### config.mk
export PLATFORM = asap7
export DESIGN_NAME = uart_rx_fifo
export DESIGN_NICKNAME = d
export VERILOG_FILES = /design/src/rtl/uart_rx_fifo.sv
export SDC_FILE = /design/constraint.sdc
export NUM_CORES = 1
export LEC_CHECK = 0
export ABC_AREA = 1
export ABC_CLOCK_PERIOD_IN_PS = 455
export CAP_MARGIN = 25
export CORE_AREA = 0.8 0.8 15.6 10
export CORNER = WC
export CTS_BUF_LIST = BUFx4_ASAP7_75t_R
export CTS_CLUSTER_SIZE = 16
export DETAILED_ROUTE_END_ITERATION = 10
export DIE_AREA = 0 0 16.4 10.8
export DONT_BUFFER_PORTS = 1
export PLACE_DENSITY = 0.84
export SLEW_MARGIN = 20
export SYNTH_ARGS = -nofsm -noshare
export SYNTH_HDL_FRONTEND = slang
export SYNTH_SLANG_ARGS = --single-unit
### constraint.sdc
# times in ps, capacitances in fF
create_clock -name clk -period 455 [get_ports clk]
set_input_delay 68.25 -clock clk [delete_from_list [all_inputs] [get_ports clk]]
set_output_delay 68.25 -clock clk [all_outputs]
set_load 2 [all_outputs]
### src/rtl/uart_rx_fifo.sv
// uart_rx_fifo: 8N1 UART receiver feeding a first-word-fall-through FIFO.
// Received bytes are queued for the command interpreter. Bad stop bits pulse
// frame_error, and bytes dropped because the FIFO is full set a sticky overrun.
// Optional build macro UART_RX_PARITY_EN switches the frame to 8E1. With it,
// parity errors are folded into frame_error.
module uart_rx_fifo #(
  parameter int CLK_FREQ   = 25000000,
  parameter int BIT_RATE   = 115200,
  parameter int FIFO_DEPTH = 8
) (
  input  logic       clk,
  input  logic       reset,
  input  logic       rx,
  input  logic       read,
  output logic [7:0] rx_data,
  output logic       rx_empty,
  output logic       rx_full,
  output logic       frame_error,
  output logic       overrun
);

  localparam int CLKS_PER_BIT = CLK_FREQ / BIT_RATE;
  localparam int HALF         = CLKS_PER_BIT / 2;
  localparam int CW           = (CLKS_PER_BIT > 1) ? $clog2(CLKS_PER_BIT) : 1;
  localparam int AW           = $clog2(FIFO_DEPTH);

  localparam logic [CW-1:0] CNT_LAST = CW'(CLKS_PER_BIT - 1);
  localparam logic [CW-1:0] CNT_HALF = CW'(HALF - 1);
  localparam logic [AW:0]   CNT_FULL = (AW+1)'(FIFO_DEPTH);

`ifdef UART_RX_PARITY_EN
  typedef enum logic [2:0] {S_IDLE, S_START, S_DATA, S_PARITY, S_STOP} state_t;
`else
  typedef enum logic [1:0] {S_IDLE, S_START, S_DATA, S_STOP} state_t;
`endif

  // Receiver state.
  logic          sync1_q, sync2_q;
  logic          rxs;
  state_t        state_q, state_d;
  logic [CW-1:0] cnt_q, cnt_d;
  logic [2:0]    idx_q, idx_d;
  logic [7:0]    shift_q, shift_d;
  logic          push_q, push_d;
  logic          ferr_q, ferr_d;
`ifdef UART_RX_PARITY_EN
  logic          perr_q, perr_d;
`endif

  // FIFO state.
  logic [7:0]    mem_q [FIFO_DEPTH];
  logic [AW-1:0] wr_ptr_q, rd_ptr_q;
  logic [AW:0]   count_q, count_d;
  logic          overrun_q;
  logic          do_push, do_pop;

  assign rxs = sync2_q;

  // Two-flop synchroniser for the asynchronous serial line, idling high.
  always_ff @(posedge clk) begin
    if (reset) begin
      sync1_q <= 1'b1;
      sync2_q <= 1'b1;
    end else begin
      sync1_q <= rx;
      sync2_q <= sync1_q;
    end
  end

  // Receiver registers; reset aborts any frame in progress.
  always_ff @(posedge clk) begin
    if (reset) begin
      state_q <= S_IDLE;
      cnt_q   <= '0;
      idx_q   <= '0;
      shift_q <= '0;
      push_q  <= 1'b0;
      ferr_q  <= 1'b0;
`ifdef UART_RX_PARITY_EN
      perr_q  <= 1'b0;
`endif
    end else begin
      state_q <= state_d;
      cnt_q   <= cnt_d;
      idx_q   <= idx_d;
      shift_q <= shift_d;
      push_q  <= push_d;
      ferr_q  <= ferr_d;
`ifdef UART_RX_PARITY_EN
      perr_q  <= perr_d;
`endif
    end
  end

  // Receiver next state: start detect, mid-bit sampling, and stop check.
  always_comb begin
    state_d = state_q;
    cnt_d   = cnt_q + CW'(1);
    idx_d   = idx_q;
    shift_d = shift_q;
    push_d  = 1'b0;
    ferr_d  = 1'b0;
`ifdef UART_RX_PARITY_EN
    perr_d  = perr_q;
`endif
    unique case (state_q)
      S_IDLE: begin
        cnt_d = '0;
        if (!rxs) state_d = S_START;
      end
      S_START: begin
        if (cnt_q == CNT_HALF) begin
          cnt_d   = '0;
          idx_d   = '0;
          state_d = rxs ? S_IDLE : S_DATA;
        end
      end
      S_DATA: begin
        if (cnt_q == CNT_LAST) begin
          cnt_d   = '0;
          shift_d = {rxs, shift_q[7:1]};
          idx_d   = idx_q + 3'd1;
          if (idx_q == 3'd7) begin
`ifdef UART_RX_PARITY_EN
            state_d = S_PARITY;
`else
            state_d = S_STOP;
`endif
          end
        end
      end
`ifdef UART_RX_PARITY_EN
      S_PARITY: begin
        if (cnt_q == CNT_LAST) begin
          cnt_d   = '0;
          perr_d  = ^{shift_q, rxs};
          state_d = S_STOP;
        end
      end
`endif
      S_STOP: begin
        if (cnt_q == CNT_LAST) begin
          cnt_d   = '0;
          state_d = S_IDLE;
`ifdef UART_RX_PARITY_EN
          if (rxs && !perr_q) push_d = 1'b1;
          else                ferr_d = 1'b1;
`else
          if (rxs) push_d = 1'b1;
          else     ferr_d = 1'b1;
`endif
        end
      end
      default: state_d = S_IDLE;
    endcase
  end

  // A pop needs a head entry. A push into a full FIFO is only accepted
  // when a pop frees a slot in the same cycle.
  always_comb begin
    do_pop  = read && (count_q != '0);
    do_push = push_q && ((count_q != CNT_FULL) || do_pop);
    count_d = count_q;
    if (do_push && !do_pop)      count_d = count_q + 1'b1;
    else if (!do_push && do_pop) count_d = count_q - 1'b1;
  end

  // FIFO storage, pointers, occupancy and the sticky overrun flag.
  // shift_q is stable until the next DATA state, so it is written directly
  // in the cycle after the stop sample.
  always_ff @(posedge clk) begin
    if (reset) begin
      for (int unsigned i = 0; i < FIFO_DEPTH; i++) mem_q[i] <= '0;
      wr_ptr_q  <= '0;
      rd_ptr_q  <= '0;
      count_q   <= '0;
      overrun_q <= 1'b0;
    end else begin
      if (do_push) begin
        mem_q[wr_ptr_q] <= shift_q;
        wr_ptr_q        <= wr_ptr_q + 1'b1;
      end
      if (do_pop) rd_ptr_q <= rd_ptr_q + 1'b1;
      count_q <= count_d;
      if (push_q && !do_push) overrun_q <= 1'b1;
    end
  end

  assign rx_data     = mem_q[rd_ptr_q];
  assign rx_empty    = (count_q == '0);
  assign rx_full     = (count_q == CNT_FULL);
  assign frame_error = ferr_q;
  assign overrun     = overrun_q;

endmodule
### asap7_excerpts/config.mk
# Some lines of asap7/config.mk
# A value set with ?= is a default, which the design's own settings replace.
export DONT_USE_CELLS          = *x1p*_ASAP7* *xp*_ASAP7*
export DONT_USE_CELLS          += SDF* ICG*
export MIN_ROUTING_LAYER       ?= M2
export MIN_CLK_ROUTING_LAYER   ?= M4
export MAX_ROUTING_LAYER       ?= M7
### asap7_excerpts/tech.lef
# Some lines of asap7/lef/asap7_tech_1x_201209.lef
LAYER M2
  TYPE ROUTING ;
  DIRECTION HORIZONTAL ;
  WIDTH 0.018 ;
  PITCH 0.045 0.036 ;
END M2
LAYER M3
  TYPE ROUTING ;
  DIRECTION VERTICAL ;
  PITCH 0.036 ;
  WIDTH 0.018 ;
END M3
LAYER M4
  TYPE ROUTING ;
  DIRECTION HORIZONTAL ;
  PITCH 0.048 ;
  WIDTH 0.024 ;
END M4
LAYER M5
  TYPE ROUTING ;
  DIRECTION VERTICAL ;
  PITCH 0.048 ;
  WIDTH 0.024 ;
END M5
LAYER M6
  TYPE ROUTING ;
  DIRECTION HORIZONTAL ;
  PITCH 0.064 ;
  WIDTH 0.032 ;
END M6
LAYER M7
  TYPE ROUTING ;
  DIRECTION VERTICAL ;
  PITCH 0.064 ;
  WIDTH 0.032 ;
  TYPE ROUTING ;
  DIRECTION VERTICAL ;
END M7
# Some lines of asap7/lef/asap7sc7p5t_28_R_1x_220121a.lef
SITE asap7sc7p5t
  CLASS CORE ;
  SIZE 0.054 BY 0.270 ;
END asap7sc7p5t
### asap7_excerpts/setRC.tcl
# Some lines of asap7/setRC.tcl
# kohm/um and fF/um, for estimates until the routed wires are extracted.
set_layer_rc -layer M2 -resistance 4.62311E-02 -capacitance 1.84542E-01
set_layer_rc -layer M3 -resistance 3.63251E-02 -capacitance 1.53955E-01
set_layer_rc -layer M4 -resistance 2.03083E-02 -capacitance 1.89434E-01
set_layer_rc -layer M5 -resistance 1.93005E-02 -capacitance 1.71593E-01
set_layer_rc -layer M6 -resistance 1.18619E-02 -capacitance 1.76146E-01
set_layer_rc -layer M7 -resistance 1.25311E-02 -capacitance 1.47030E-01
set_wire_rc -signal -resistance 3.23151E-02 -capacitance 1.73323E-01
set_wire_rc -clock -resistance 5.13971E-02 -capacitance 1.44549E-01
### asap7_excerpts/cells.lib
/* Excerpt of the cell library that the flow read, with its values unchanged. Cells: for some kinds
   of gate, the type with the most instances after synthesis of run 1. Some cells of the worst setup
   path after synthesis of run 1 are included. Delay tables are given for some arcs of that path,
   cut to the rows and columns near its slews and loads. Where several tables fit an arc's edges,
   the slowest sets its delay; tables that set no delay on this path are left out. The other tables
   are samples, cut to their first index points. Units and nominal conditions, the same in each
   file, are given once. Other cells, attributes and tables are omitted. */
/* asap7/lib/NLDM/asap7sc7p5t_AO_RVT_SS_nldm_211120.lib.gz */
library (asap7sc7p5t_AO_RVT_SS_nldm_211120) {
  delay_model : table_lookup;
  capacitive_load_unit (1,ff);
  leakage_power_unit : "1pW";
  time_unit : "1ps";
  voltage_unit : "1V";
  input_threshold_pct_fall : 50;
  input_threshold_pct_rise : 50;
  nom_temperature : 100;
  nom_voltage : 0.63;
  output_threshold_pct_fall : 50;
  output_threshold_pct_rise : 50;
  slew_lower_threshold_pct_fall : 10;
  slew_lower_threshold_pct_rise : 10;
  slew_upper_threshold_pct_fall : 90;
  slew_upper_threshold_pct_rise : 90;
  operating_conditions (PVT_0P63V_100C) {
    process : 1;
    temperature : 100;
    voltage : 0.63;
  }
  lu_table_template (delay_template_7x7_x1) {
    variable_1 : input_net_transition;
    variable_2 : total_output_net_capacitance;
  }
  cell (AO21x1_ASAP7_75t_R) {
    area : 0.08748;
    leakage_power () {
      value : 1595.57;
    }
    pin (Y) {
      direction : output;
      function : "(A1 * A2) + (B)";
    }
    pin (A1) {
      direction : input;
      capacitance : 0.514506;
      rise_capacitance : 0.514506;
      fall_capacitance : 0.50706;
    }
    pin (A2) {
      direction : input;
      capacitance : 0.528252;
      rise_capacitance : 0.528014;
      fall_capacitance : 0.528252;
    }
    pin (B) {
      direction : input;
      capacitance : 0.529141;
      rise_capacitance : 0.525341;
      fall_capacitance : 0.529141;
    }
  }
  cell (AOI21x1_ASAP7_75t_R) {
    area : 0.11664;
    pin (Y) {
      direction : output;
      function : "(!A1 * !B) + (!A2 * !B)";
      timing () {
        related_pin : "A2";
        timing_sense : negative_unate;
        timing_type : combinational;
        cell_rise (delay_template_7x7_x1) {
          index_1 ("10, 20, 40, 80");
          index_2 ("5.76, 11.52, 23.04");
          values ( \
            "48.3105, 84.7338, 157.555", \
            "50.951, 87.3792, 160.26", \
            "55.9967, 92.5412, 165.263", \
            "66.3129, 102.806, 175.137" \
          );
        }
      }
    }
    pin (A1) {
      direction : input;
      capacitance : 1.02945;
      rise_capacitance : 1.02081;
      fall_capacitance : 1.02945;
    }
    pin (A2) {
      direction : input;
      capacitance : 0.885352;
      rise_capacitance : 0.885352;
      fall_capacitance : 0.883103;
    }
    pin (B) {
      direction : input;
      capacitance : 1.06635;
      rise_capacitance : 1.06635;
      fall_capacitance : 1.06424;
    }
  }
}
/* asap7/lib/NLDM/asap7sc7p5t_INVBUF_RVT_SS_nldm_220122.lib.gz */
library (asap7sc7p5t_INVBUF_RVT_SS_nldm_211120) {
  cell (INVx1_ASAP7_75t_R) {
    area : 0.04374;
    leakage_power () {
      value : 707.158;
    }
    pin (Y) {
      direction : output;
      function : "!A";
    }
    pin (A) {
      direction : input;
      capacitance : 0.578766;
      rise_capacitance : 0.578766;
      fall_capacitance : 0.578112;
    }
  }
}
/* asap7/lib/NLDM/asap7sc7p5t_OA_RVT_SS_nldm_211120.lib.gz */
library (asap7sc7p5t_OA_RVT_SS_nldm_211120) {
  lu_table_template (delay_template_7x7_x1) {
    variable_1 : input_net_transition;
    variable_2 : total_output_net_capacitance;
  }
  power_lut_template (power_template_7x7_x1) {
    variable_1 : input_transition_time;
    variable_2 : total_output_net_capacitance;
  }
  cell (OA21x2_ASAP7_75t_R) {
    area : 0.10206;
    pin (Y) {
      direction : output;
      function : "(A1 * B) + (A2 * B)";
      timing () {
        related_pin : "B";
        timing_sense : positive_unate;
        timing_type : combinational;
        when : "(A1 * !A2)";
        cell_rise (delay_template_7x7_x1) {
          index_1 ("40, 80, 160");
          index_2 ("1.44, 2.88, 5.76");
          values ( \
            "40.1875, 45.9779, 56.11", \
            "48.4416, 54.4008, 64.7197", \
            "60.4605, 66.692, 77.1917" \
          );
        }
      }
    }
    pin (A1) {
      direction : input;
      capacitance : 0.513005;
      rise_capacitance : 0.508331;
      fall_capacitance : 0.513005;
    }
    pin (A2) {
      direction : input;
      capacitance : 0.542924;
      rise_capacitance : 0.542924;
      fall_capacitance : 0.542145;
    }
    pin (B) {
      direction : input;
      capacitance : 0.531608;
      rise_capacitance : 0.531608;
      fall_capacitance : 0.525547;
    }
  }
  cell (OAI21x1_ASAP7_75t_R) {
    area : 0.11664;
    leakage_power () {
      value : 1909.21;
    }
    pin (Y) {
      direction : output;
      function : "(!A1 * !A2) + (!B)";
      internal_power () {
        related_pin : "B";
        when : "(!A1 * A2)";
        rise_power (power_template_7x7_x1) {
          index_1 ("5, 10, 20");
          index_2 ("0.72, 1.44, 2.88");
          values ( \
            "0.260313, 0.26357, 0.266428", \
            "0.255686, 0.258936, 0.263544", \
            "0.249446, 0.253824, 0.256895" \
          );
        }
      }
    }
    pin (A1) {
      direction : input;
      capacitance : 1.02824;
      rise_capacitance : 1.02824;
      fall_capacitance : 1.01848;
    }
    pin (A2) {
      direction : input;
      capacitance : 0.874367;
      rise_capacitance : 0.874367;
      fall_capacitance : 0.872499;
    }
    pin (B) {
      direction : input;
      capacitance : 1.16756;
      rise_capacitance : 1.16664;
      fall_capacitance : 1.16756;
    }
  }
}
/* asap7/lib/NLDM/asap7sc7p5t_SEQ_RVT_SS_nldm_220123.lib */
library (asap7sc7p5t_SEQ_RVT_SS_nldm_220123) {
  lu_table_template (delay_template_7x7) {
    variable_1 : input_net_transition;
    variable_2 : total_output_net_capacitance;
  }
  power_lut_template (passive_power_template_7x1) {
    variable_1 : input_transition_time;
  }
  cell (DFFHQNx1_ASAP7_75t_R) {
    area : 0.2916;
    leakage_power () {
      value : 3148.24;
    }
    pin (QN) {
      direction : output;
      function : "IQN";
      timing () {
        related_pin : "CLK";
        timing_sense : non_unate;
        timing_type : rising_edge;
        cell_fall (delay_template_7x7) {
          index_1 ("5, 10, 20");
          index_2 ("2.88, 5.76, 11.52");
          values ( \
            "90.3294, 109.369, 140.568", \
            "92.1511, 111.196, 142.39", \
            "95.7604, 114.813, 145.952" \
          );
        }
      }
    }
    pin (CLK) {
      direction : input;
      capacitance : 0.446638;
      rise_capacitance : 0.446567;
      fall_capacitance : 0.446638;
      internal_power () {
        when : "(!D * !QN)";
        fall_power (passive_power_template_7x1) {
          index_1 ("5, 10, 20");
          values ( \
            "0.451302, 0.449199, 0.445102" \
          );
        }
      }
    }
    pin (D) {
      direction : input;
      capacitance : 0.524726;
      rise_capacitance : 0.524726;
      fall_capacitance : 0.518657;
    }
    ff (IQN,IQNN) {
      clocked_on : "CLK";
      next_state : "!D";
    }
  }
}
/* asap7/lib/NLDM/asap7sc7p5t_SIMPLE_RVT_SS_nldm_211120.lib.gz */
library (asap7sc7p5t_SIMPLE_RVT_SS_nldm_211120) {
  lu_table_template (delay_template_7x7_x1) {
    variable_1 : input_net_transition;
    variable_2 : total_output_net_capacitance;
  }
  cell (FAx1_ASAP7_75t_R) {
    area : 0.20412;
    pin (CON) {
      direction : output;
      function : "(!A * !B) + (!A * !CI) + (!B * !CI)";
      timing () {
        related_pin : "CI";
        timing_sense : negative_unate;
        timing_type : combinational;
        when : "(!A * B)";
        cell_rise (delay_template_7x7_x1) {
          index_1 ("40, 80, 160");
          index_2 ("1.44, 2.88");
          values ( \
            "47.5405, 66.3862", \
            "60.1423, 78.7871", \
            "77.562, 102.234" \
          );
        }
      }
    }
    pin (SN) {
      direction : output;
      function : "(A * B * !CI) + (A * !B * CI) + (!A * B * CI) + (!A * !B * !CI)";
    }
    pin (A) {
      direction : input;
      capacitance : 1.68142;
      rise_capacitance : 1.68142;
      fall_capacitance : 1.67812;
    }
    pin (B) {
      direction : input;
      capacitance : 1.83977;
      rise_capacitance : 1.83875;
      fall_capacitance : 1.83977;
    }
    pin (CI) {
      direction : input;
      capacitance : 1.3961;
      rise_capacitance : 1.3915;
      fall_capacitance : 1.3961;
    }
  }
  cell (NAND2x1_ASAP7_75t_R) {
    area : 0.08748;
    leakage_power () {
      value : 1019.9;
    }
    pin (Y) {
      direction : output;
      function : "(!A) + (!B)";
    }
    pin (A) {
      direction : input;
      capacitance : 0.924899;
      rise_capacitance : 0.924899;
      fall_capacitance : 0.89242;
    }
    pin (B) {
      direction : input;
      capacitance : 0.924444;
      rise_capacitance : 0.924352;
      fall_capacitance : 0.924444;
    }
  }
  cell (NAND2x2_ASAP7_75t_R) {
    area : 0.1458;
    pin (Y) {
      direction : output;
      function : "(!A) + (!B)";
      timing () {
        related_pin : "A";
        timing_sense : negative_unate;
        timing_type : combinational;
        cell_rise (delay_template_7x7_x1) {
          index_1 ("20, 40, 80, 160");
          index_2 ("2.88, 5.76");
          values ( \
            "24.9434, 34.3372", \
            "32.4294, 42.0363", \
            "43.7543, 56.1302", \
            "59.5327, 76.3554" \
          );
        }
      }
    }
    pin (A) {
      direction : input;
      capacitance : 1.79122;
      rise_capacitance : 1.79122;
      fall_capacitance : 1.73033;
    }
    pin (B) {
      direction : input;
      capacitance : 1.91095;
      rise_capacitance : 1.91095;
      fall_capacitance : 1.90864;
    }
  }
  cell (NOR2x2_ASAP7_75t_R) {
    area : 0.1458;
    pin (Y) {
      direction : output;
      function : "(!A * !B)";
      timing () {
        related_pin : "A";
        timing_sense : negative_unate;
        timing_type : combinational;
        cell_fall (delay_template_7x7_x1) {
          index_1 ("20, 40, 80");
          index_2 ("2.88, 5.76");
          values ( \
            "21.0261, 28.1682", \
            "28.217, 35.8655", \
            "38.6908, 49.063" \
          );
        }
      }
    }
    pin (A) {
      direction : input;
      capacitance : 1.81013;
      rise_capacitance : 1.75854;
      fall_capacitance : 1.81013;
    }
    pin (B) {
      direction : input;
      capacitance : 1.92722;
      rise_capacitance : 1.92722;
      fall_capacitance : 1.9247;
    }
  }
}
# Word-level counts from Yosys, hierarchy flattened

Memory sizes are Yosys's and may differ from the RTL's. A register that Yosys moved wholly into a read port is not among the register bits.
Cells that the tools add are included.

Equality and inequality tests: 13
Reductions and logical operators: 19
Muxes and demuxes: 27
Add/sub/neg operators: 6
Bitwise gates (word level): 2

Operators with widths:

| cell                  | number |
|---|---|
| $mux W8               | 3 |
| $pmux W8 S3           | 1 |
| $mux W3               | 5 |
| $mux W2               | 6 |
| $ne A2 B2 Y1 const B  | 5 |
| $add A3 B1 Y3 const B | 3 |
| $add A8 B1 Y8 const B | 1 |
| $eq A8 B7 Y1 const B  | 1 |
| $eq A8 B8 Y1 const B  | 1 |
| $mux W1               | 8 |
| $mux W4               | 2 |
| $pmux W2 S4           | 1 |
| $reduce_or A8 Y1      | 1 |
| $pmux W3 S2           | 1 |
| $logic_and A1 B1 Y1   | 5 |
| $reduce_and A5 Y1     | 1 |
| $add A4 B1 Y4 const B | 1 |
| $eq A2 B2 Y1 const B  | 2 |
| $eq A4 B4 Y1 const B  | 1 |
| $logic_not A4 Y1      | 1 |
| $ne A4 B4 Y1 const B  | 1 |
| $reduce_bool A2 Y1    | 2 |
| $reduce_bool A4 Y1    | 1 |
| $sub A4 B1 Y4 const B | 1 |
| 10 further kinds      | 12 |

Memories kept: 1
RAM bits: 64
Bits in registers: 36
Bits of input ports: 4
Output and inout port bits: 12
Word-level logic and storage cells: 80

Memories:

| name  | depth | bits a word | rd ports | clocked after memory_dff | wr ports | line | RTL |
|---|---|---|---|---|---|---|---|
| mem_q | 8     | 8           | 1        | 1                        | 8        | 51   | `logic [7:0] mem_q [FIFO_DEPTH];` |

# Longest topological paths before layout

Gate-level depths: netlist of run 1.

Depth in word-level cells: 9
Gate-level depth with buffers: 10
Mapped depth without buffers: 10

# Worst setup path after synthesis of run 1

Ideal clock, no wire load.

Kind: register -> register
Start: register count_q[0]
End: register count_q[2]
Setup slack: 2.6 ps
Arrival time: 423.1 ps
Cell stages (with the launch flop): 9
Setup time: 29.3 ps
Period minus slack after synthesis: 452.4 ps
Cells stage by stage: DFFHQNx1 > NAND2x2 > NOR2x2 > AOI21x1 > NAND2x2 > FAx1 > OA21x2 > NOR3x1 > NOR2x1

Longest elaborated chain between the ends: 7
Elaborated cells on any way between the ends: 14
Those cells by class: add/sub: 2; eq/ne: 1; mux: 2; reduce/logical: 9

RTL lines:

| element                                               | line | RTL |
|---|---|---|
| from (decl)                                           | 53   | `logic [AW:0] count_q, count_d;` |
| from (signal assigned)                                | 184  | `count_q <= count_d;` |
| branches (longest 7 deep; another with $sub A4 B1 Y4) | --   |  |

Parallel ways; which one is timed is not known. The select of a mux whose other input is x is not followed.
A chain may end at the register's enable or synchronous reset.

# Cells and area after synthesis of run 1, for the excerpt's cell types

Instances and area:

| library cell     | number | total area (µm²) |
|---|---|---|
| DFFHQNx1         | 103    | 30.035 |
| OAI21x1          | 85     | 9.914 |
| AO21x1           | 79     | 6.911 |
| INVx1            | 72     | 3.149 |
| NAND2x1          | 51     | 4.461 |
| AOI21x1          | 24     | 2.799 |
| OA21x2           | 11     | 1.123 |
| NAND2x2          | 7      | 1.021 |
| NOR2x2           | 3      | 0.437 |
| FAx1             | 1      | 0.204 |
| other types (17) | 146    | 16.402 |
| total            | 582    | 76.458 |

# Slew, load and delay along the worst setup path after synthesis of run 1

Ideal clock, no wire load.

Kind: register -> register
Clock arrival at the launching flip-flop: 0.0 ps

Arcs:

| library cell | arc       | edges        | input slew (ps) | load (fF) | arc delay (ps) | output arrival (ps) |
|---|---|---|---|---|---|---|
| DFFHQNx1     | CLK to QN | rise to fall | 0.0             | 3.29      | 91.2           | 91.2 |
| NAND2x2      | A to Y    | fall to rise | 58.8            | 4.66      | 44.5           | 135.7 |
| NOR2x2       | A to Y    | rise to fall | 52.9            | 3.43      | 33.2           | 168.9 |
| AOI21x1      | A2 to Y   | fall to rise | 33.7            | 6.74      | 60.6           | 229.5 |
| NAND2x2      | B to Y    | rise to fall | 110.0           | 5.69      | 45.1           | 274.6 |
| FAx1         | CI to CON | fall to rise | 53.4            | 1.60      | 53.8           | 328.5 |
| OA21x2       | B to Y    | rise to rise | 82.1            | 2.14      | 51.7           | 380.1 |
| NOR3x1       | C to Y    | rise to fall | 26.5            | 0.94      | 24.7           | 404.8 |
| NOR2x1       | A to Y    | fall to rise | 26.2            | 0.52      | 18.3           | 423.1 |

Arrival time: 423.1 ps
Data required time: 425.7 ps
Setup slack: 2.6 ps

==> flow_summary_export.csv, run 1 <==
group,metric,value,unit
run_status,status,"complete, but fails checks",
run_status,violations,"setup timing",
synth,synth.most_common_cell,"DFFHQNx1",
route,viasPerCell,7.40,
floorplan,core_area,135,sq um
place,dp_hpwl,1.05,mm
synth,synthDistinctLibCells,27,
setup_path,cp_num_buf_inv,2,
setup_path,max_stage_delay,97,ps
setup_path,cp.required,387,ps
timing,setup_tns,-56.5,ps
floorplan,initial_core_util,56.5,%
global_routing,grt_overflow,0,
layout,drive_above_1_share,15.9,%
synth,synth_commonest_cells,"103 x DFFHQNx1, 85 x OAI21x1, 79 x AO21x1, 72 x INVx1, 51 x NAND2x1",
setup_path,cpMostUsedCell,"AO21x1",
setup_path,cp_slowest_cell,"DFFHQNx1",
place,io_buffers,0,
synth,yosysSeqAreaShare,39.3,%
synth,synth.avg_cell_area,0.131,sq um
timing,min_period,467,ps
floorplan,row_count,34,
power_and_ir_drop,seq_power_share,46.1,%
synth,synth_fp_nets,587,
setup_path,crit_arrival,398,ps
clock_network,cts_sinks,103,
clock_network,htreeDepth,3,
floorplan,ios,16,
power_and_ir_drop,swShare,33.1,%
place,place_congestion,0.553,
layout,fill_cells,661,
layout,final_cell_area,80.2,sq um
synth,synth_cells,582,
clock_network,insertion_delay,96,ps
setup_path,endpoint_kind,"output pin",
setup_path,crit_chain,"INVx2 > BUFx12f > AO21x1 > AO21x1 > AO21x1 > OAI21x1",
power_and_ir_drop,ir_worst_vdd,2600,uV
timing,maxClockFrequency,2140,MHz
timing,clock_skew,6.60,ps
synth,synth_warnings,1,
synth,synth_seq_cells,103,
setup_path,cp_max_fo,13,
route,wire_per_inst,2.08,microns
floorplan,die_area,177,sq um
power_and_ir_drop,intPower,334,uW
route,drt-total-wl,1.38,mm
run,maxCapViolCount,0,
timing,worst_pin_slew,213,ps
layout,area_growth,4.94,%
global_routing,grt_pass1_wl,2.22,mm
synth,netlist_area,76.5,sq um
power_and_ir_drop,clock_power_share,21.4,%
route,firstDrtPassIters,4,
layout,antennaDiodeCount,0,
power_and_ir_drop,power_frac_comb,32.5,%
timing,finalCritPeriodShare,103,%
clock_network,cts_buffer_depth,2,
route,ant_nets,0,
power_and_ir_drop,power.leakage,983,nW
floorplan,dieWidth,16.4,microns
synth,synth_top_area_cell,"DFFHQNx1",
timing,timing.final.ws_setup,-11.7,ps
route,drc,0,
synth,synth_top_area_share,39.3,%
setup_path,path_class,"flop to output pin",
timing,hold_viol,0,
clock_network,root_buffer,"BUFx4",
timing,finalSetupViolations,8,
synth,synthFlopType,"DFFHQNx1",
route,drt_iter0_drc,146,
power_and_ir_drop,p_switching,165,uW
layout,fin_nets,597,
timing,rsz0062_at_grt,"true",
setup_path,critical_path.top_delay_family,"compound AO/OA/AOI/OAI gates",
global_routing,grt_max_degree,33,
global_routing,grt_pass1_vias,4394,
clock_network,cts_buffers,9,
place,dpl_cell_area,77.6,sq um
clock_network,path_clk_slew,43,ps
power_and_ir_drop,power_density,6230,nW/um^2
floorplan,die_y,10.8,microns
route,num_vias,4921,
timing,max_slew_margin,33.6,%
synth,ys_async_sr_fraction,0,%
global_routing,grt.total_usage,10.1,%
timing,slew_viol_final,0,
min_path,hold_path.class,"input pin to flop",
setup_path,critPathLaunchType,"flop",
clock_network,tritoncts,"done",
synth,synth_top_cells_by_area,"DFFHQNx1 39%, OAI21x1 13%, AO21x1 9.0%",
==> metrics by stage <==
| stage | utilization, % | hold slack, ps | worst slack, ps | instances | power, mW |
|---|---|---|---|---|---|
| floorplan | - | 67.4 | 2.65 | 582 | 0.376 |
| global placement | 57.4 | 64.0 | 32.9 | 641 | 0.386 |
| detailed placement | 57.4 | 65.7 | 12.3 | 641 | 0.389 |
| CTS | 59.0 | 0.347 | -8.61 | 661 | 0.498 |
| global route | 59.3 | 5.25 | -25.3 | 665 | 0.515 |
| finish | 59.3 | 9.68 | -11.7 | 665 | 0.500 |
==> layer usage <==
metal | part of all wire, % | wire length [microns] | global-route usage [%] | vias to the layer above
M6 | 0 | 0 | 0 | 0
M7 | 0 | 0 | 0 | -
M5 | 0.80 | 11 | 1.34 | 0
M3 | 47 | 642 | 18.9 | 285
M4 | 11 | 154 | 3.60 | 14
M2 | 41 | 571 | 25.2 | 2698
M1 | - | - | - | 1924
==> flip-flops by register name, summed over array words and instances (netlist names), named ones only <==
signal,count
sync1_q,1
wr_ptr_q,3
cnt_q,8
rd_ptr_q,3
frame_error,1
mem_q,64
idx_q,3
rxs,1
shift_q,8
push_q,1
count_q,4
overrun,1
state_q,2
==> cell families (layout without fill, tap and decap cells) <==
group | count (synthesis) | after routing | share of synthesized area [%]
and+or+nand+nor | 169 | 169 | 24.7
xor gates and xnor gates | 5 | 5 | 1.05
buffers and inverters | 105 | 120 | 7.53
DFF | 103 | 103 | 39.3
AOI/OAI and AO/OA | 199 | 199 | 27.1
adders and majority gates | 1 | 1 | 0.267
==> power by group through the flow <==
stage	clock network (mW)	logic (mW)	registers (mW)
2_1_floorplan	0	0.136	0.240
3_3_place_gp	0	0.146	0.240
3_5_place_dp	0	0.148	0.240
4_1_cts	0.108	0.158	0.231
5_1_grt	0.113	0.170	0.231
6_report	0.107	0.162	0.231
==> cells in the final DEF (no fill, tap or decap), drive strengths merged <==
cell    instances
OA21           11
XNOR2           2
FA              1
NAND2          58
AND4            1
NOR3            4
OR3             6
AND2           15
XOR2            3
INV            80
NOR2           32
BUF            40
OR2             2
AO21           79
DFFHQN        103
OAI21          85
AOI21          24
NAND3          41
AND3           10
==> layout make-up <==
type                            count  area, sq um  share of cell area [%]
Multi-Input combinational cell    374         40.7                    50.7
Tap cell                           68         1.98                    2.47
Clock buffer                       11         1.12                    1.40
Timing Repair Buffer               29         2.67                    3.33
Sequential cell                   103         30.0                    37.4
Clock inverter                      5        0.408                   0.509
Inverter                           75         3.35                    4.18
==> worst paths after layout <==
kind,slack (ps),endpoint,cells after the start,from
setup reg to reg,21,count_q[2],10,count_q[3]
hold reg to reg,70,rxs,1,sync1_q
setup / recovery,-12,rx_data[3],6,flop
hold / removal,10,wr_ptr_q[2],2,reset
==> repair_timing <==
action,in CTS,in global routing
setup buffers,1,3
resized for setup,15,0
setup endpoints to repair,8,9
pin swaps,2,4
hold buffers,2,1
cloned,1,0
endpoints found under the hold margin,17,1
(Power assumes the default switching activity.)
==> run 2: changes to the inputs <==
ABC_AREA = unset   (was 1)
CORE_AREA = 0.8 0.8 15.9 10.1   (was 0.8 0.8 15.6 10)
DIE_AREA = 0 0 16.7 10.9   (was 0 0 16.4 10.8)
==> run 2 against run 1 <==
The flow still finishes with violations (setup timing). Total power shrank 6.4%. Sequential share of layout area shrank 0.66 points. Non-clock buffer count shrank 1. Combinational power shrank 22%. Synthesized area grew 3.0%. Setup slack lost 21 ps. Register-to-register slack lost 8 ps. Critical endpoint is now rx_data[4]. Largest cell class unchanged.
==> flow_summary_export.csv, run 2 <==
group,metric,value,unit
run_status,status,"complete, but fails checks",
run_status,violations,"setup timing",
power_and_ir_drop,p_switching,152,uW
timing,min_period,488,ps
synth,synth.most_common_cell,"DFFHQNx1",
run,maxCapViolCount,0,
power_and_ir_drop,power.total,468,uW
route,drc,0,
min_path,hold_path.class,"input pin to flop",
power_and_ir_drop,intPower,316,uW
timing,worst_pin_slew,224,ps
place,dp_hpwl,997,microns
clock_network,cts_buffers,9,
timing,slew_viol_final,0,
layout,top_register,"mem_q",
global_routing,grt_pass1_wl,2.38,mm
setup_path,r2r_cells,5,
setup_path,rr_startpoint,"count_q[0]",
setup_path,critPathLaunchType,"flop",
synth,netlist_area,78.7,sq um
layout,register_area,30.0,sq um
power_and_ir_drop,seq_power_share,48.8,%
synth,synth_commonest_cells,"103 x DFFHQNx1, 70 x OAI21x1, 70 x OR2x2, 69 x AO21x1, 50 x BUFx2",
synth,synthDistinctLibCells,36,
setup_path,endpoint,"rx_data[4]",
setup_path,cp.depth,4,
synth,synth_warnings,1,
synth,synth_top_area_cell,"DFFHQNx1",
timing,rsz0062_at_grt,"true",
synth,synth.avg_cell_area,0.129,sq um
clock_network,tritoncts,"done",
route,dr_wl_m3,714,microns
timing,clock_skew,9.30,ps
synth,ys_async_sr_fraction,0,%
floorplan,initial_core_util,56.9,%
floorplan,ios,16,
power_and_ir_drop,swShare,32.4,%
setup_path,max_stage_delay,128,ps
route,wl_m2,581,microns
route,drt-total-wl,1.47,mm
layout,utilization,59.1,%
route,drt_iter0_drc,104,
synth,synth_top_cells_by_area,"DFFHQNx1 38%, OAI21x1 10%, OR2x2 7.8%",
synth,synth_fp_nets,617,
clock_network,insertion_delay,100,ps
synth,synth_seq_cells,103,
clock_network,htreeDepth,3,
route,ant_nets,0,
layout,drive_above_1_share,30.4,%
layout,fill_cells,674,
place,dpl_cell_area,77.8,sq um
layout,layout_commonest_cell,"DFFHQNx1",
clock_network,root_buffer,"BUFx4",
route,firstDrtPassIters,4,
clock_network,cts_buffer_depth,2,
place,io_buffers,0,
setup_path,crit_arrival,420,ps
power_and_ir_drop,clock_power_share,24.2,%
timing,max_slew_margin,30.0,%
layout,multi_input_area,42.7,sq um
power_and_ir_drop,power_frac_comb,27.0,%
synth,synthFlopType,"DFFHQNx1",
layout,area_growth,3.76,%
global_routing,grt_pass1_vias,4817,
global_routing,grt_max_degree,65,
synth,yosysSeqAreaShare,38.1,%
synth,synth_cells,612,
setup_path,endpoint_kind,"output pin",
setup_path,rrSetupSlack,13,ps
timing,setup_tns,-220,ps
floorplan,dieWidth,16.7,microns
timing,finalCritPeriodShare,107,%
clock_network,cts_sinks,103,
floorplan,row_count,34,
route,viasPerCell,7.99,
setup_path,cp_slowest_cell,"DFFHQNx2",
setup_path,cp_num_buf_inv,1,
setup_path,path_class,"flop to output pin",
layout,antennaDiodeCount,0,
timing,finalSetupViolations,8,
timing,hold_viol,0,
timing,timing.final.ws_setup,-32.8,ps
place,place_congestion,0.579,
global_routing,grt.total_usage,10.1,%
floorplan,core_area,138,sq um
power_and_ir_drop,ir_worst_vdd,2420,uV
place,place_ws,21.2,ps
layout,top_regs,"mem_q x64, cnt_q x8, shift_q x8",
layout,largest_register_ff_count,64,
route,route.m4.wl,154,microns
timing,fin_hold_ws,5.58,ps
place,post-place-cells,640,
layout,final_cell_mix,"102 x DFFHQNx1, 70 x OR2x2, 70 x OAI21x1",
clock_network,path_clk_slew,49,ps
setup_path,crit_chain,"BUFx6f > OA211x2 > OR3x1 > OA21x2",
floorplan,die_area,182,sq um
route,num_vias,5356,
setup_path,critical_path.top_delay_family,"flip-flops",
layout,final_cell_area,81.7,sq um
layout,fin_nets,602,
global_routing,grt_overflow,0,
setup_path,cp.required,387,ps
synth,synth_top_area_share,38.1,%
floorplan,die_y,10.9,microns
setup_path,cp_max_fo,16,
timing,maxClockFrequency,2050,MHz
setup_path,reg2reg_to,"mem_q[0][5]",
route,wire_per_inst,2.20,microns
layout,fin_cells,670,
power_and_ir_drop,power_density,5730,nW/um^2
power_and_ir_drop,power.leakage,1130,nW
run 2: cell types whose count changed in the layout (fill, tap and decap cells not counted), sizes merged, moves of 9 or more:
cell    previous run  this run
OAI21             85        70
AND3              10        21
NAND2             58        44
AOI21             24         3
OA211              0        26
OR2                2        70
INV               80        48
AND4               1        10
AOI211             0         9
NOR2              32        10
OR4                0         9
NAND3             41         1
AO21              79        70
OR3                6        15
run 2: repair_timing:
| item | 4_1_cts | 5_1_grt |
|---|---|---|
| resized for setup | 20 | 2 |
| hold buffers | 7 | 0 |
| hold endpoints to repair | 15 | 0 |
| gates cloned | 5 | 0 |
| setup buffers | 3 | 0 |
| pin swaps | 10 | 3 |
| setup endpoints to repair | 8 | 25 |
run 2: worst reg2reg max path, stage by stage (launching register included):
cell	delay, ps
DFFHQNx1	118
NAND3x1	56
OA31x2	59
BUFx6f	62
NAND2x1	93
OAI21x1	31
run 2: layer usage:
metal	track usage (%)	vias to the layer above	share of wire, %
M1	-	2065	-
M2	25.3	2923	39
M3	19.4	338	48
M4	2.71	30	10
M5	1.76	0	1.5
M6	0	0	0
M7	0	-	0
run 2: cell type report:
type                    count  share of cell area (%)
inverters                  43                    2.41
multi-input cells         411                    52.3
well taps                  68                    2.43
clock inverters             7                    1.57
repair buffers             28                    3.34
clock buffers               9                    1.12
repair inverters            1                  0.0535
flip-flops and latches    103                    36.8
run 2: worst min path at each step:
| stage | from | to | slack [ps] | cells after the start |
|---|---|---|---|---|
| 2_1_floorplan | sync1_q | rxs | 67 | 1 |
| 3_3_place_gp | reset | overrun | 65 | 1 |
| 3_5_place_dp | reset | state_q[1] | 66 | 1 |
| 4_1_cts | reset | mem_q[3][7] | 0.04 | 3 |
| 5_1_grt | reset | mem_q[1][2] | 0.0004 | 3 |
| 6_report | reset | mem_q[1][2] | 6 | 3 |
run 2: logic make-up (layout without fill, tap and decap cells):
| family | after synthesis | after routing | share of synthesized area [%] |
|---|---|---|---|
| fa+ha+maj | 1 | 1 | 0.259 |
| compound gates | 209 | 209 | 30.4 |
| simple gates | 196 | 196 | 22.5 |
| flops | 103 | 103 | 38.1 |
| xor+xnor | 5 | 5 | 1.02 |
| buf+inv | 98 | 88 | 7.74 |
run 2: power groups by stage:
stage	Sequential (mW)	Combinational [mW]	Clock (mW)
3_3_place_gp	0.237	0.109	0
2_1_floorplan	0.236	0.103	0
5_1_grt	0.229	0.132	0.121
4_1_cts	0.229	0.126	0.114
3_5_place_dp	0.237	0.111	0
6_report	0.229	0.126	0.113
==> run 3: changes to the inputs <==
CORE_AREA = 0.8 0.8 21.9 13.7   (was 0.8 0.8 15.9 10.1)
DIE_AREA = 0 0 22.7 14.5   (was 0 0 16.7 10.9)
HOLD_SLACK_MARGIN = 6.0   (was unset)
PLACE_DENSITY = 0.52   (was 0.84)
==> run 3 against run 2 <==
The flow still finishes with violations (setup timing). Count of clock-buffer cells in the layout unchanged. Total power decreased by 2.3%. Combinational power about the same. Via count decreased by 0.22%. Sequential power about the same. Clock power decreased by 8%. Clock skew decreased by 1.3 ps. Largest cell class unchanged.
==> flow_summary_export.csv, run 3 (synthesized netlist as in run 2, its figures left out) <==
group,metric,value,unit
power_and_ir_drop,power_density,5600,nW/um^2
setup_path,cp_num_buf_inv,1,
run_status,violations,"setup timing",
timing,hold_viol,0,
floorplan,ios,16,
layout,fin_cells,699,
route,drc,0,
route,dr_wl_m3,743,microns
layout,antennaDiodeCount,0,
clock_network,path_clk_slew,47,ps
setup_path,endpoint_kind,"output pin",
clock_network,root_buffer,"BUFx4",
floorplan,core_area,267,sq um
run_status,status,"complete, but fails checks",
global_routing,grt_max_degree,54,
route,firstDrtPassIters,4,
clock_network,cts_buffers,9,
global_routing,grt_pass1_wl,2.65,mm
timing,finalSetupViolations,8,
layout,top_regs,"mem_q x64, cnt_q x8, shift_q x8",
route,drt-total-wl,1.71,mm
setup_path,critPathLaunchType,"flop",
route,drt_iter0_drc,70,
route,route.m4.wl,136,microns
clock_network,tritoncts,"done",
floorplan,dieWidth,22.7,microns
setup_path,critical_path.top_delay_family,"flip-flops",
global_routing,grt_overflow,0,
setup_path,cp.required,387,ps
timing,min_period,499,ps
route,num_vias,5344,
floorplan,die_area,329,sq um
power_and_ir_drop,ir_worst_vdd,1640,uV
timing,maxClockFrequency,2000,MHz
run,maxCapViolCount,0,
setup_path,crit_arrival,431,ps
floorplan,die_y,14.5,microns
clock_network,cts_sinks,103,
setup_path,path_class,"flop to output pin",
setup_path,crit_chain,"BUFx6f > NAND2x1 > OA211x2 > OR3x1 > OA21x2",
setup_path,cp_max_fo,8,
place,place_congestion,0.555,
timing,timing.final.ws_setup,-43.8,ps
layout,fin_nets,606,
setup_path,cp_slowest_cell,"DFFHQNx2",
place,io_buffers,0,
timing,clock_skew,7.96,ps
floorplan,initial_core_util,29.5,%
clock_network,cts_buffer_depth,2,
timing,max_slew_margin,29.7,%
layout,drive_above_1_share,30.6,%
power_and_ir_drop,power.leakage,1120,nW
layout,top_register,"mem_q",
place,post-place-cells,674,
clock_network,insertion_delay,99,ps
route,viasPerCell,7.65,
timing,setup_tns,-311,ps
route,wl_m2,790,microns
layout,layout_commonest_cell,"DFFHQNx1",
clock_network,htreeDepth,3,
setup_path,max_stage_delay,119,ps
place,dp_hpwl,1.17,mm
global_routing,grt_pass1_vias,4834,
layout,final_cell_mix,"102 x DFFHQNx1, 70 x OR2x2, 70 x OAI21x1",
min_path,hold_path.class,"input pin to flop",
timing,worst_pin_slew,225,ps
layout,area_growth,3.68,%
timing,slew_viol_final,0,
timing,finalCritPeriodShare,110,%
timing,rsz0062_at_grt,"true",
route,wire_per_inst,2.44,microns
layout,fill_cells,1154,
floorplan,row_count,47,
layout,utilization,30.6,%
layout,largest_register_ff_count,64,
global_routing,grt.total_usage,6.50,%
place,place_ws,27.1,ps
route,ant_nets,0,
setup_path,rrSetupSlack,23,ps
-- run 3: cell types whose count changed in the layout (fill, tap and decap cells not counted), sizes merged --
cell,delta
CKINVDC,-3
BUF,+5
INV,+1
-- run 3: worst register-to-register path, delay by kind of cell (launching register included) --
family	cells	stage delay [ps]
simple gates	3	128
flops	1	117
compound gates	3	123
fa+ha+maj	1	48
-- run 3: layer usage --
layer  vias to the layer above  track usage [%]  share of wire (%)
M7                           -                0                  0
M6                           0                0                  0
M5                           0             1.38                2.1
M4                          26             2.15                8.0
M3                         289             11.3                 44
M2                        2957             17.1                 46
M1                        2072                -                  -
-- run 3: final timing paths --
check | start | to | cells after the start
max | flop | rx_data[5] | 5
min | reset | state_q[0] | 3
max reg2reg | count_q[0] | count_q[2] | 7
min reg2reg | sync1_q | rxs | 1
-- run 3: through the flow --
step / cell area, sq um / total power, mW / hold slack [ps]
3_3_place_gp: 79.2 / 0.351 / 67.3
5_1_grt: 81.6 / 0.473 / 7.05
2_1_floorplan: 78.7 / 0.339 / 67.4
4_1_cts: 81.4 / 0.458 / 9.58
6_report: 81.6 / 0.457 / 14.9
3_5_place_dp: 79.2 / 0.352 / 64.5
-- run 3: area by class of cell --
class                      instances  area, sq um  share of cell area [%]
multi-input combinational        411         42.6                    52.2
sequential                       103         30.0                    36.8
timing repair buffer              33         2.92                    3.57
tap                               94         2.74                    3.36
inverter                          43         1.92                    2.36
clock buffer                       9        0.919                    1.13
clock inverter                     6        0.481                   0.589
-- run 3: repair_timing --
action	in CTS	in global routing
gates cloned	1	0
hold endpoints to repair	54	0
hold buffers	6	0
setup buffers	2	1
setup endpoints to repair	8	17
pin swaps	11	5
-- run 3: power by group --
group          leakage [nW]  switching, mW  total [mW]  internal [mW]
registers               261        0.00895       0.229          0.220
clock network          22.3         0.0713       0.104         0.0330
logic                   839         0.0661       0.124         0.0571
total                  1120          0.146       0.457          0.310
